## config.mk

```make
export PLATFORM = ihp-sg13g2
export DESIGN_NAME = fwspi_memio_rdseq_flat
export DESIGN_NICKNAME = d
export VERILOG_FILES = /design/src/rtl/fwspi_memio_rdseq_if.sv /design/src/rtl/fwspi_memio_rdseq.sv /design/src/flat_wrapper.sv
export SDC_FILE = /design/constraint.sdc
export NUM_CORES = 1
export LEC_CHECK = 0
export BUFFER_PORTS_ARGS = -buffer_cell sg13g2_buf_2
export CORE_ASPECT_RATIO = 1.2
export CORE_MARGIN = 35
export CORE_UTILIZATION = 31
export DETAILED_ROUTE_END_ITERATION = 10
export PLACE_DENSITY = 0.52
export SLEW_MARGIN = 20
export SYNTH_ARGS = -nofsm -noshare
export SYNTH_HDL_FRONTEND = slang
export SYNTH_SLANG_ARGS = --single-unit
```

## constraint.sdc

```tcl
create_clock -name clk -period 1.99 [get_ports clk]
set_input_delay 0.398 -clock clk [delete_from_list [all_inputs] [get_ports clk]]
set_output_delay 0.398 -clock clk [all_outputs]
set_load 0.02 [all_outputs]
```

## src/rtl/fwspi_memio_rdseq_if.sv

```systemverilog
// Bundle between the word-read requester / byte engine (master) and the read sequencer (slave).
interface fwspi_memio_rdseq_if;
  logic        rd_valid;
  logic        rd_ready;
  logic [23:0] rd_addr;
  logic [31:0] rd_rdata;
  logic [1:0]  cfg_mode;
  logic [3:0]  cfg_dummy;
  logic        xfer_resetn;
  logic        din_valid;
  logic        din_ready;
  logic [7:0]  din_data;
  logic [3:0]  din_tag;
  logic        din_cont;
  logic        din_dspi;
  logic        din_qspi;
  logic        din_ddr;
  logic        din_rd;
  logic        dout_valid;
  logic [7:0]  dout_data;
  logic [3:0]  dout_tag;

  modport master (
    output rd_valid, rd_addr, cfg_mode, cfg_dummy, din_ready, dout_valid, dout_data, dout_tag,
    input  rd_ready, rd_rdata, xfer_resetn, din_valid, din_data, din_tag,
           din_cont, din_dspi, din_qspi, din_ddr, din_rd
  );

  modport slave (
    input  rd_valid, rd_addr, cfg_mode, cfg_dummy, din_ready, dout_valid, dout_data, dout_tag,
    output rd_ready, rd_rdata, xfer_resetn, din_valid, din_data, din_tag,
           din_cont, din_dspi, din_qspi, din_ddr, din_rd
  );
endinterface

```

## src/rtl/fwspi_memio_rdseq.sv

```systemverilog
// Word-read sequencer: emits cmd/addr/mode/read byte entries to the SPI byte engine,
// reassembles the returned bytes little-endian and keeps CSB low across sequential reads.
module fwspi_memio_rdseq (
  input logic clk,
  input logic reset,
  fwspi_memio_rdseq_if.slave bus
);
  typedef enum logic [3:0] {IDLE, DESEL, CMD, A2, A1, A0, MODE, RD, WAIT, DONE} state_t;

  state_t      state, state_nx;
  logic        burst_open;
  logic [23:0] next_addr, addr_q;
  logic [1:0]  mode_q;
  logic [3:0]  dummy_q;
  logic        first;
  logic [1:0]  rd_cnt;
  logic [31:0] rdata_q;
  logic        resetn_q;

  logic        cont_hit, accept;
  logic [7:0]  cmd_byte;
  logic        w_dspi, w_qspi, w_ddr;

  logic        rd_ready, xfer_resetn, din_valid, din_cont, din_dspi, din_qspi, din_ddr, din_rd;
  logic [7:0]  din_data;
  logic [3:0]  din_tag;

  // next_addr == 0 means the previous word ended at the top of flash; never continue across the wrap
  assign cont_hit = burst_open && (bus.rd_addr == next_addr) && (next_addr != 24'd0) &&
                    (bus.cfg_mode == mode_q) && (bus.cfg_dummy == dummy_q);
  assign accept   = din_valid && bus.din_ready;
  assign w_dspi   = (mode_q == 2'd1);
  assign w_qspi   = mode_q[1];
  assign w_ddr    = (mode_q == 2'd3);

  always_comb begin
    case (mode_q)
      2'd0:    cmd_byte = 8'h03;
      2'd1:    cmd_byte = 8'hBB;
      2'd2:    cmd_byte = 8'hEB;
      default: cmd_byte = 8'hED;
    endcase
  end

  always_ff @(posedge clk) begin
    if (reset) state <= IDLE;
    else       state <= state_nx;
  end

  always_comb begin
    state_nx    = state;
    rd_ready    = 1'b0;
    xfer_resetn = 1'b1;
    din_valid   = 1'b0;
    din_data    = 8'h00;
    din_tag     = 4'h0;
    din_cont    = 1'b0;
    din_dspi    = 1'b0;
    din_qspi    = 1'b0;
    din_ddr     = 1'b0;
    din_rd      = 1'b0;
    case (state)
      IDLE: begin
        xfer_resetn = resetn_q;
        if (bus.rd_valid) state_nx = cont_hit ? RD : DESEL;
      end
      DESEL: begin
        xfer_resetn = 1'b0;
        state_nx    = CMD;
      end
      CMD: begin
        din_valid = 1'b1;
        din_cont  = 1'b1;
        din_data  = cmd_byte;
        if (bus.din_ready) state_nx = A2;
      end
      A2, A1, A0, MODE: begin
        din_valid = 1'b1;
        din_cont  = 1'b1;
        din_dspi  = w_dspi;
        din_qspi  = w_qspi;
        din_ddr   = w_ddr;
        case (state)
          A2:      din_data = addr_q[23:16];
          A1:      din_data = addr_q[15:8];
          A0:      din_data = addr_q[7:0];
          default: din_data = 8'h00;
        endcase
        if (bus.din_ready) begin
          case (state)
            A2:      state_nx = A1;
            A1:      state_nx = A0;
            A0:      state_nx = (mode_q == 2'd0) ? RD : MODE;
            default: state_nx = RD;
          endcase
        end
      end
      RD: begin
        din_valid = 1'b1;
        din_cont  = 1'b1;
        din_rd    = 1'b1;
        din_dspi  = w_dspi;
        din_qspi  = w_qspi;
        din_ddr   = w_ddr;
        din_tag   = {2'b00, rd_cnt} + 4'd1;
        if (first && (rd_cnt == 2'd0) && (mode_q != 2'd0)) din_data = {4'h0, dummy_q};
        if (bus.din_ready && (rd_cnt == 2'd3)) state_nx = WAIT;
      end
      WAIT: begin
        if (bus.dout_valid && (bus.dout_tag == 4'd4)) state_nx = DONE;
      end
      DONE: begin
        rd_ready = bus.rd_valid;
        state_nx = IDLE;
      end
      default: state_nx = IDLE;
    endcase
  end

  always_ff @(posedge clk) begin
    if (reset) begin
      burst_open <= 1'b0;
      next_addr  <= 24'd0;
      addr_q     <= 24'd0;
      mode_q     <= 2'd0;
      dummy_q    <= 4'd0;
      first      <= 1'b0;
      rd_cnt     <= 2'd0;
      rdata_q    <= 32'd0;
      resetn_q   <= 1'b0;
    end else begin
      resetn_q <= xfer_resetn;
      if (state == IDLE && bus.rd_valid && cont_hit) begin
        addr_q <= bus.rd_addr;
        first  <= 1'b0;
      end
      if (state == DESEL) begin
        mode_q  <= bus.cfg_mode;
        dummy_q <= bus.cfg_dummy;
        addr_q  <= bus.rd_addr;
        first   <= 1'b1;
      end
      if (state != RD) rd_cnt <= 2'd0;
      else if (accept) rd_cnt <= rd_cnt + 2'd1;
      // returns may overlap the tail of the RD entries, so capture in both states
      if ((state == RD || state == WAIT) && bus.dout_valid) begin
        case (bus.dout_tag)
          4'd1:    rdata_q[7:0]   <= bus.dout_data;
          4'd2:    rdata_q[15:8]  <= bus.dout_data;
          4'd3:    rdata_q[23:16] <= bus.dout_data;
          4'd4:    rdata_q[31:24] <= bus.dout_data;
          default: ;
        endcase
      end
      if (state == DONE) begin
        next_addr  <= addr_q + 24'd4;
        burst_open <= 1'b1;
      end
    end
  end

  assign bus.rd_ready    = rd_ready;
  assign bus.rd_rdata    = rdata_q;
  assign bus.xfer_resetn = xfer_resetn;
  assign bus.din_valid   = din_valid;
  assign bus.din_data    = din_data;
  assign bus.din_tag     = din_tag;
  assign bus.din_cont    = din_cont;
  assign bus.din_dspi    = din_dspi;
  assign bus.din_qspi    = din_qspi;
  assign bus.din_ddr     = din_ddr;
  assign bus.din_rd      = din_rd;
endmodule

```

## src/flat_wrapper.sv

```systemverilog
// flat-port wrapper written by rule: the top's interface ports become plain ports
module fwspi_memio_rdseq_flat 
  (clk, reset, bus_rd_valid, bus_rd_addr, bus_cfg_mode, bus_cfg_dummy, bus_din_ready, bus_dout_valid, bus_dout_data, bus_dout_tag, bus_rd_ready, bus_rd_rdata, bus_xfer_resetn, bus_din_valid, bus_din_data, bus_din_tag, bus_din_cont, bus_din_dspi, bus_din_qspi, bus_din_ddr, bus_din_rd);
  fwspi_memio_rdseq_if bus_i ();
  input logic clk;
  input logic reset;
  input wire logic [$bits(bus_i.rd_valid)-1:0] bus_rd_valid;
  input wire logic [$bits(bus_i.rd_addr)-1:0] bus_rd_addr;
  input wire logic [$bits(bus_i.cfg_mode)-1:0] bus_cfg_mode;
  input wire logic [$bits(bus_i.cfg_dummy)-1:0] bus_cfg_dummy;
  input wire logic [$bits(bus_i.din_ready)-1:0] bus_din_ready;
  input wire logic [$bits(bus_i.dout_valid)-1:0] bus_dout_valid;
  input wire logic [$bits(bus_i.dout_data)-1:0] bus_dout_data;
  input wire logic [$bits(bus_i.dout_tag)-1:0] bus_dout_tag;
  output wire logic [$bits(bus_i.rd_ready)-1:0] bus_rd_ready;
  output wire logic [$bits(bus_i.rd_rdata)-1:0] bus_rd_rdata;
  output wire logic [$bits(bus_i.xfer_resetn)-1:0] bus_xfer_resetn;
  output wire logic [$bits(bus_i.din_valid)-1:0] bus_din_valid;
  output wire logic [$bits(bus_i.din_data)-1:0] bus_din_data;
  output wire logic [$bits(bus_i.din_tag)-1:0] bus_din_tag;
  output wire logic [$bits(bus_i.din_cont)-1:0] bus_din_cont;
  output wire logic [$bits(bus_i.din_dspi)-1:0] bus_din_dspi;
  output wire logic [$bits(bus_i.din_qspi)-1:0] bus_din_qspi;
  output wire logic [$bits(bus_i.din_ddr)-1:0] bus_din_ddr;
  output wire logic [$bits(bus_i.din_rd)-1:0] bus_din_rd;
  assign bus_i.rd_valid = bus_rd_valid;
  assign bus_i.rd_addr = bus_rd_addr;
  assign bus_i.cfg_mode = bus_cfg_mode;
  assign bus_i.cfg_dummy = bus_cfg_dummy;
  assign bus_i.din_ready = bus_din_ready;
  assign bus_i.dout_valid = bus_dout_valid;
  assign bus_i.dout_data = bus_dout_data;
  assign bus_i.dout_tag = bus_dout_tag;
  assign bus_rd_ready = bus_i.rd_ready;
  assign bus_rd_rdata = bus_i.rd_rdata;
  assign bus_xfer_resetn = bus_i.xfer_resetn;
  assign bus_din_valid = bus_i.din_valid;
  assign bus_din_data = bus_i.din_data;
  assign bus_din_tag = bus_i.din_tag;
  assign bus_din_cont = bus_i.din_cont;
  assign bus_din_dspi = bus_i.din_dspi;
  assign bus_din_qspi = bus_i.din_qspi;
  assign bus_din_ddr = bus_i.din_ddr;
  assign bus_din_rd = bus_i.din_rd;
  fwspi_memio_rdseq u_core (.clk(clk), .reset(reset), .bus(bus_i));
endmodule
```

==> impl_metrics.yaml, run 1 <==
run_status:
  status: "finished, violations left"
  violations: "fanout limit"
synth:
  ys_seq_elements: 95
  synth_seq_area_share: 0.473
  syn-cell-area_um2: 9830
  synthesis.instances: 592
  yosysWarnings: 1
  ys_types: 32
  avgSynthCellArea_um2: 16.6
final_layout:
  postLayoutCellArea_um2: 12100
  seqCellArea_um2: 4660
  layout_common_cells: "buf_2 (100), tiehi (95), dfrbpq_1 (93), nor2b_1 (54), nand2_1 (53)"
  fin_nets: 849
  final_util: 0.394
  n_fill_cell: 1946
  layout_commonest_cell: "buf_2"
  drive_gt1_frac: 0.160
  multi_input_area_um2: 4740
  final_cells: 801
  diodes: 0
  synthToLayoutAreaGrowth_pct: 23.0
detailed_routing:
  wl_metal4_um: 956
  wl_per_cell_um: 31.8
  drt_iter0_markers: 225
  dr_total_vias: 4554
  ant_nets: 0
  metal2_length_mm: 13.1
  drc: 0
  wl_metal3_mm: 11.5
  drt_wl_total_mm: 25.5
  routed_via_density: 5.69
  first_pass_iters: 4
die:
  ios: 99
  core_area_um2: 30700
  die_h_um: 265
  dieArea_um2: 61700
  start_util: 0.321
  die_w_um: 233
  num_rows: 50
  n_tap_cell: 0
global_route:
  grt_max_degree: 17
  antenna_found_initial: 0
  grt_pass1_wl_mm: 37.1
  grt_pass1_vias: 4817
  grt.overflow.total: 0
  grt_usage: 0.0552
placement:
  place_area_um2: 11300
  dpl.hpwl_mm: 21.5
  gp_congestion: 0.547
  numPortBuffers: 97
  place_inst: 783
  post-place-ws_ns: 0.156
critical_path:
  path_class: "flop to primary output"
  cp.required_ns: 1.59
  end_kind: "primary output"
  worstPathCellList: "nand2b_2 > or2_1 > nor2_1 > and2_2 > a221oi_1 > o21ai_1 > buf_2"
  critPathSlowestCell: "dfrbpq_1"
  critical_path.max_fanout: 7
  start_kind: "flop"
  arrival_ns: 1.45
  cpPeakStageDelay_ns: 0.26
timing:
  hold_viol_final: 0
  fin_worst_skew_ns: 0.00524
  setup_tns_ns: 0
  holdWs_ns: 0.282
  setup_viol: 0
  fin_ws_ns: 0.145
  max_freq_ghz: 0.542
  rsz0062_at_grt: "false"
  drv_slew: 0
  fin_crit_ns: 1.84
  drv_fanout: 1
  relSlewSlack: 0.840
  tightestPinTransition_ns: 0.400
  fin_crit_sh: 0.927
clocking:
  clk_latency_ns: 0.30
  cts_setup_buffers: 0
  cts.clk_slew.worst_paths_ns: 0.03
  clock_sinks: 95
  cts.path.max_buffers: 2
  cts_tree: "built"
  htree_num_levels: 4
  clockRootBuffer: "buf_8"
  cts_buffers: 17
power_and_ir_drop:
  powerDensity_nw_per_um2: 440
  max-vdd-ir-drop_uv: 6050
  leakagePower_nw: 1220
  totalPowerFinal_mw: 5.33
hold_path:
  hold_path.class: "primary input to flop"
job:
  cap_violations: 0
[flip-flops by register name (all words and copies together) (netlist names)]
name	cells
u_core.state	4
u_core.bus.rd_rdata	32
u_core.mode_q	2
u_core.resetn_q	1
u_core.addr_q	24
u_core.rd_cnt	2
u_core.burst_open	1
u_core.first	1
u_core.next_addr	24
u_core.dummy_q	4
[worst max-delay path, delay by kind of cell, from the launching register on]
family | cells | cell delay, ns
simple gates | 4 | 0.54
compound gates | 2 | 0.19
flops | 1 | 0.26
buf+inv | 1 | 0.16
[synthesized netlist by cell type]
library cell  count  area share
dfrbpq_1         95        0.47
nand2_1          54       0.040
nor2b_1          54       0.050
mux2_1           48       0.089
nor2_1           44       0.032
a21oi_1          40       0.037
and2_1           38       0.035
xor2_1           36       0.053
buf_1            27       0.020
o21ai_1          26       0.024
nor3_1           15       0.014
xnor2_1          15       0.022
nor4_1           13       0.014
inv_1            11      0.0061
nand3_1          11       0.010
a22oi_1          10       0.011
buf_2            10      0.0092
nand4_1           8      0.0089
nand2b_1          6      0.0055
and4_1            5      0.0074
a21o_1            4      0.0052
a221oi_1          4      0.0059
and3_1            4      0.0052
buf_8             4      0.0096
nand3b_1          2      0.0026
nor2_2            2      0.0022
a21oi_2           1      0.0015
nor4_2            1      0.0022
or2_1             1     0.00092
or4_1             1      0.0015
tiehi             1     0.00074
tielo             1     0.00074
[power breakdown]
part / internal (mW) / switching, mW / total [mW]
sequential: 2.76 / 0.128 / 2.89
combinational: 0.300 / 0.354 / 0.654
clock: 1.20 / 0.579 / 1.78
[final timing paths]
check	startpoint	to	slack, ns	cells after the start
worst max-delay path	u_core.state[2]$_SDFFE_PP0P_	bus_din_data[1]	0.15	7
worst min register to register	u_core.bus.rd_rdata[22]$_SDFFE_PP0P_	u_core.bus.rd_rdata[22]$_SDFFE_PP0P_	0.30	2
worst max register to register	u_core.state[3]$_SDFFE_PP0P_	u_core.bus.rd_rdata[10]$_SDFFE_PP0P_	0.28	8
worst min-delay path	bus_cfg_mode[0]	u_core.mode_q[0]$_SDFFE_PP0P_	0.28	3
[per-layer routing]
metal | part of all wire | global-route usage | up-vias
Metal5 | 0 | 0 | -
Metal4 | 0.037 | 0.00272 | 0
Metal3 | 0.45 | 0.0901 | 118
Metal2 | 0.51 | 0.133 | 2035
Metal1 | - | - | 2401
[cells by family (layout without fill, tap and decap cells)]
group | after synthesis | in the layout | synth area share
muxes | 48 | 48 | 0.0886
buffers and inverters | 52 | 167 | 0.0448
other | 2 | 96 | 0.00148
xor gates and xnor gates | 51 | 51 | 0.0753
DFF | 95 | 95 | 0.473
AOI/OAI and AO/OA | 85 | 85 | 0.0845
and+or+nand+nor | 259 | 259 | 0.232
[layout make-up]
type,count,area share
Clock buffer,17,0.0619
Multi-Input combinational cell,443,0.392
Clock inverter,1,0.000450
Inverter,11,0.00495
Sequential cell,95,0.385
Tie cell,96,0.0576
Timing Repair Buffer,138,0.0978
[repair_timing]
action | CTS | global route
resized for setup | 0 | 7
endpoints found under the setup margin | 0 | 5
hold buffers | 0 | 0
(Power assumes the default switching activity.)
==> run 2, diff against run 1 <==
CORE_ASPECT_RATIO = default   (was 1.2)
==> run 2 against run 1 <==
  * The run still ends with fanout limit unresolved
  * Sequential share of layout area barely moved
  * Clock-buffer cell count is the same
  * Global-route usage shrank 0.13 points
  * Via count decreased by 0.79%
  * Critical path type unchanged
==> impl_metrics.yaml, run 2 (synthesis gave the netlist of run 1 again) <==
global_route:
  grt.overflow.total: 0
  antenna_found_initial: 0
  grt_pass1_wl_mm: 36.3
  grt_usage: 0.0539
  grt_pass1_vias: 4894
  grt_max_degree: 17
die:
  die_w_um: 248
  start_util: 0.318
  dieArea_um2: 61500
  die_h_um: 248
  num_rows: 46
  n_tap_cell: 0
  ios: 99
  core_area_um2: 30900
placement:
  place_area_um2: 11300
  post-place-ws_ns: 0.153
  gp_congestion: 0.524
  numPortBuffers: 97
  place_inst: 783
  dpl.hpwl_mm: 20.9
critical_path:
  start_kind: "flop"
  cp.required_ns: 1.59
  arrival_ns: 1.46
  end_kind: "primary output"
  reg2regPathDepth: 8
  path_class: "flop to primary output"
  critical_path.max_fanout: 8
final_layout:
  layout_common_cells: "buf_2 (98), tiehi (95), dfrbpq_1 (93), nor2b_1 (54), nand2_1 (53)"
  synthToLayoutAreaGrowth_pct: 23.0
  fin_nets: 849
  largest_reg_flops: 32
  final_util: 0.391
  layout_commonest_cell: "buf_2"
  postLayoutCellArea_um2: 12100
  n_fill_cell: 1934
  diodes: 0
  final_cells: 801
  drive_gt1_frac: 0.157
power_and_ir_drop:
  powerDensity_nw_per_um2: 440
  max-vdd-ir-drop_uv: 7280
  totalPowerFinal_mw: 5.32
  p_seq_frac: 0.542
  leakagePower_nw: 1240
  p_int_mw: 4.26
  p_sw_frac: 0.199
  p_comb_frac: 0.121
  share_clk_of_total_power: 0.337
  power_switching_mw: 1.06
timing:
  fin_crit_ns: 1.86
  drv_slew: 0
  max_freq_ghz: 0.539
  fin_ws_ns: 0.134
  relSlewSlack: 0.861
  setup_viol: 0
  hold_viol_final: 0
  setup_tns_ns: 0
  fin_worst_skew_ns: 0.00534
  drv_fanout: 1
  tightestPinTransition_ns: 0.350
  fin_crit_sh: 0.932
  holdWs_ns: 0.253
  rsz0062_at_grt: "false"
detailed_routing:
  drt_iter0_markers: 264
  ant_nets: 0
  wl_per_cell_um: 31.1
  first_pass_iters: 4
  drc: 0
  routed_via_density: 5.64
  drt_wl_total_mm: 24.9
  dr_total_vias: 4518
clocking:
  cts.path.max_buffers: 2
  htree_num_levels: 4
  cts_buffers: 17
  cts_tree: "built"
  clockRootBuffer: "buf_8"
  cts.clk_slew.worst_paths_ns: 0.03
  clock_sinks: 95
  clk_latency_ns: 0.30
run_status:
  violations: "fanout limit"
  status: "finished, violations left"
job:
  cap_violations: 0
hold_path:
  hold_path.class: "primary input to flop"
  min_path_cells: 2
run 2: cell types whose count changed in the layout (fill, tap and decap cells not counted):
cell / delta
buf_1: +2
buf_2: -2
nand2b_1: +1
nand2b_2: -1
or2_1: -1
or2_2: +1
run 2: power by group through the flow:
stage          Combinational, mW  Sequential (mW)  Clock [mW]
4_1_cts                    0.645             2.89        1.83
3_5_place_dp               0.641             2.91           0
2_1_floorplan              0.509             2.83           0
6_report                   0.644             2.88        1.79
3_3_place_gp               0.634             2.91           0
5_1_grt                    0.709             2.90        1.89
run 2: cell type report:
cell class | count | area (um2) | area share
Clock buffer | 17 | 749 | 0.0620
Clock inverter | 1 | 5.44 | 0.000450
Inverter | 11 | 59.9 | 0.00495
Multi-Input combinational cell | 443 | 4740 | 0.392
Sequential cell | 95 | 4660 | 0.385
Tie cell | 96 | 697 | 0.0576
Timing Repair Buffer | 138 | 1180 | 0.0976
run 2: routing by layer:
metal / vias to the layer above / track usage / wire length [um]
Metal1: 2398 / - / -
Metal2: 2015 / 0.127 / 12800
Metal3: 105 / 0.0892 / 11100
Metal4: 0 / 0.00291 / 952
Metal5: - / 0 / 0
run 2: what timing repair did:
action	in CTS	in global routing
hold buffers	0	0
setup buffers	0	0
setup endpoints to repair	3	5
hold endpoints to repair	0	0
gates resized for setup	2	5
run 2: final timing paths:
path | startpoint | end | slack [ns]
hold / removal | reset | u_core.dummy_q[0]$_SDFFE_PP0P_ | 0.25
hold reg to reg | u_core.bus.rd_rdata[23]$_SDFFE_PP0P_ | u_core.bus.rd_rdata[23]$_SDFFE_PP0P_ | 0.29
setup / recovery | u_core.state[0]$_SDFFE_PP0P_ | bus_din_data[1] | 0.13
setup reg to reg | u_core.state[3]$_SDFFE_PP0P_ | u_core.addr_q[18]$_SDFFE_PP0P_ | 0.29
run 2: critical path: stages, from the launching register on:
cell	delay, ns
dfrbpq_2	0.23
nor2_2	0.13
inv_1	0.09
nor2_1	0.23
a22oi_1	0.12
o21ai_1	0.20
buf_2	0.16
==> run 3, diff against run 2 <==
==> constraint.sdc (replaced) <==
create_clock -name clk -period 1.99 [get_ports clk]
set_input_delay 0.398 -clock clk [delete_from_list [all_inputs] [get_ports clk]]
set_output_delay 0.398 -clock clk [all_outputs]
set_load 0.01 [all_outputs]
==> run 3 against run 2 <==
  * The run still ends with fanout limit unresolved
  * Design area down 0.11%
  * Global-route usage about the same
  * Clock-buffer cell count unchanged
  * Wire length up 0.59%
  * Worst hold slack better by 0.025 ns
  * Utilization about the same
  * Critical path type unchanged
==> impl_metrics.yaml, run 3 (synthesis gave the netlist of run 1 again) <==
power_and_ir_drop:
  max-vdd-ir-drop_uv: 10800
  powerDensity_nw_per_um2: 440
  leakagePower_nw: 1230
timing:
  fin_ws_ns: 0.137
  drv_fanout: 1
  fin_crit_sh: 0.931
  fin_crit_ns: 1.85
  fin_worst_skew_ns: 0.0122
  setup_tns_ns: 0
  relSlewSlack: 0.865
  tightestPinTransition_ns: 0.339
  setup_viol: 0
  hold_viol_final: 0
  max_freq_ghz: 0.540
  rsz0062_at_grt: "false"
  drv_slew: 0
final_layout:
  fin_nets: 848
  n_fill_cell: 1975
  largest_reg_flops: 32
  layout_commonest_cell: "buf_2"
  layout_common_cells: "buf_2 (98), tiehi (95), dfrbpq_1 (93), nor2b_1 (54), nand2_1 (53)"
  diodes: 0
  drive_gt1_frac: 0.156
  synthToLayoutAreaGrowth_pct: 22.8
detailed_routing:
  drt_wl_total_mm: 25.0
  ant_nets: 0
  drt_iter0_markers: 256
  routed_via_density: 5.71
  wl_metal4_mm: 1.12
  first_pass_iters: 4
  wl_per_cell_um: 31.3
  drc: 0
  wl_metal3_mm: 11.1
  dr_total_vias: 4565
  metal2_length_mm: 12.8
hold_path:
  min_path_cells: 3
  hold_path.class: "primary input to flop"
die:
  die_h_um: 248
  num_rows: 46
  n_tap_cell: 0
  core_area_um2: 30900
  ios: 99
  start_util: 0.318
  dieArea_um2: 61500
  die_w_um: 248
critical_path:
  critical_path.max_fanout: 7
  reg2regPathDepth: 8
  cp.required_ns: 1.59
  cp_top_family: "simple AND/OR/NAND/NOR gates"
  end_kind: "primary output"
  cpPeakStageDelay_ns: 0.29
  cp_num_buf_inv: 2
  start_kind: "flop"
  arrival_ns: 1.46
  path_class: "flop to primary output"
  crit_cells: 6
  critPathSlowestCell: "nor3_1"
  worstPathCellList: "nand2b_1 > buf_1 > nor3_1 > a221oi_1 > o21ai_1 > buf_2"
placement:
  numPortBuffers: 97
  dpl.hpwl_mm: 20.9
  post-place-ws_ns: 0.187
  gp_congestion: 0.522
global_route:
  grt_max_degree: 17
  antenna_found_initial: 0
  grt_usage: 0.0537
  grt_pass1_wl_mm: 36.0
  grt.overflow.total: 0
  grt_pass1_vias: 4790
clocking:
  clock_sinks: 95
  clockRootBuffer: "buf_8"
  cts_setup_buffers: 0
  cts.clk_slew.worst_paths_ns: 0.03
  cts_hold_buf: 0
  cts_buffers: 17
  htree_num_levels: 4
  cts_tree: "built"
  cts.path.max_buffers: 2
  clk_latency_ns: 0.31
run_status:
  status: "finished, violations left"
  violations: "fanout limit"
job:
  cap_violations: 0
-- run 3: changes by cell type in the layout (fill, tap and decap cells not counted), sizes merged --
| cell | change |
|---|---|
| buf | -1 |
-- run 3: path summary, 6_finish.rpt --
kind                                        startpoint                              endpoint  slack (ns)
hold / removal                         bus_cfg_mode[0]         u_core.mode_q[0]$_SDFFE_PP0P_        0.28
setup reg to reg          u_core.state[3]$_SDFFE_PP0P_         u_core.addr_q[1]$_SDFFE_PP0P_        0.27
setup / recovery          u_core.state[3]$_SDFFE_PP0P_                       bus_din_data[1]        0.14
hold reg to reg   u_core.bus.rd_rdata[23]$_SDFFE_PP0P_  u_core.bus.rd_rdata[23]$_SDFFE_PP0P_        0.30
-- run 3: layout make-up --
| cell class | instances | area, um2 | share of cell area |
|---|---|---|---|
| multi-input combinational | 443 | 4740 | 0.392 |
| sequential | 95 | 4660 | 0.386 |
| timing repair buffer | 137 | 1170 | 0.0971 |
| clock buffer | 17 | 749 | 0.0620 |
| tie | 96 | 697 | 0.0577 |
| inverter | 11 | 59.9 | 0.00496 |
| clock inverter | 1 | 5.44 | 0.000451 |
-- run 3: worst reg2reg max path, stage delays in order, from the launching register on --
cell and delay [ns]:
dfrbpq_1 0.23, buf_1 0.18, nor2_2 0.13, nand4_1 0.14
or4_1 0.24, nor4_2 0.16, a21oi_2 0.18, buf_1 0.17
mux2_1 0.17
-- run 3: per-layer routing --
| metal | global-route usage | up-vias | part of all wire |
|---|---|---|---|
| Metal4 | 0.00340 | 0 | 0.045 |
| Metal1 | - | 2386 | - |
| Metal3 | 0.0877 | 129 | 0.44 |
| Metal2 | 0.128 | 2050 | 0.51 |
| Metal5 | 0 | - | 0 |
-- run 3: repair_timing --
| item | CTS | global route |
|---|---|---|
| setup endpoints to repair | 3 | 6 |
| hold endpoints to repair | 0 | 0 |
| resized for setup | 2 | 4 |
| pin swaps | 0 | 0 |
-- run 3: metrics by stage --
step	instances	power, mW	cell area [um2]	utilization	hold slack, ns
after floorplan	686	3.33	10500	-	0.272
after global placement	782	3.53	11300	0.366	0.286
after detailed placement	782	3.53	11300	0.366	0.291
after CTS	800	5.35	12100	0.391	0.264
after global routing	800	5.49	12100	0.391	0.276
final	800	5.31	12100	0.391	0.278
-- run 3: power breakdown --
group / switching (mW) / internal (mW)
Sequential: 0.127 / 2.76
Clock: 0.594 / 1.21
Combinational: 0.328 / 0.297
Total: 1.05 / 4.26
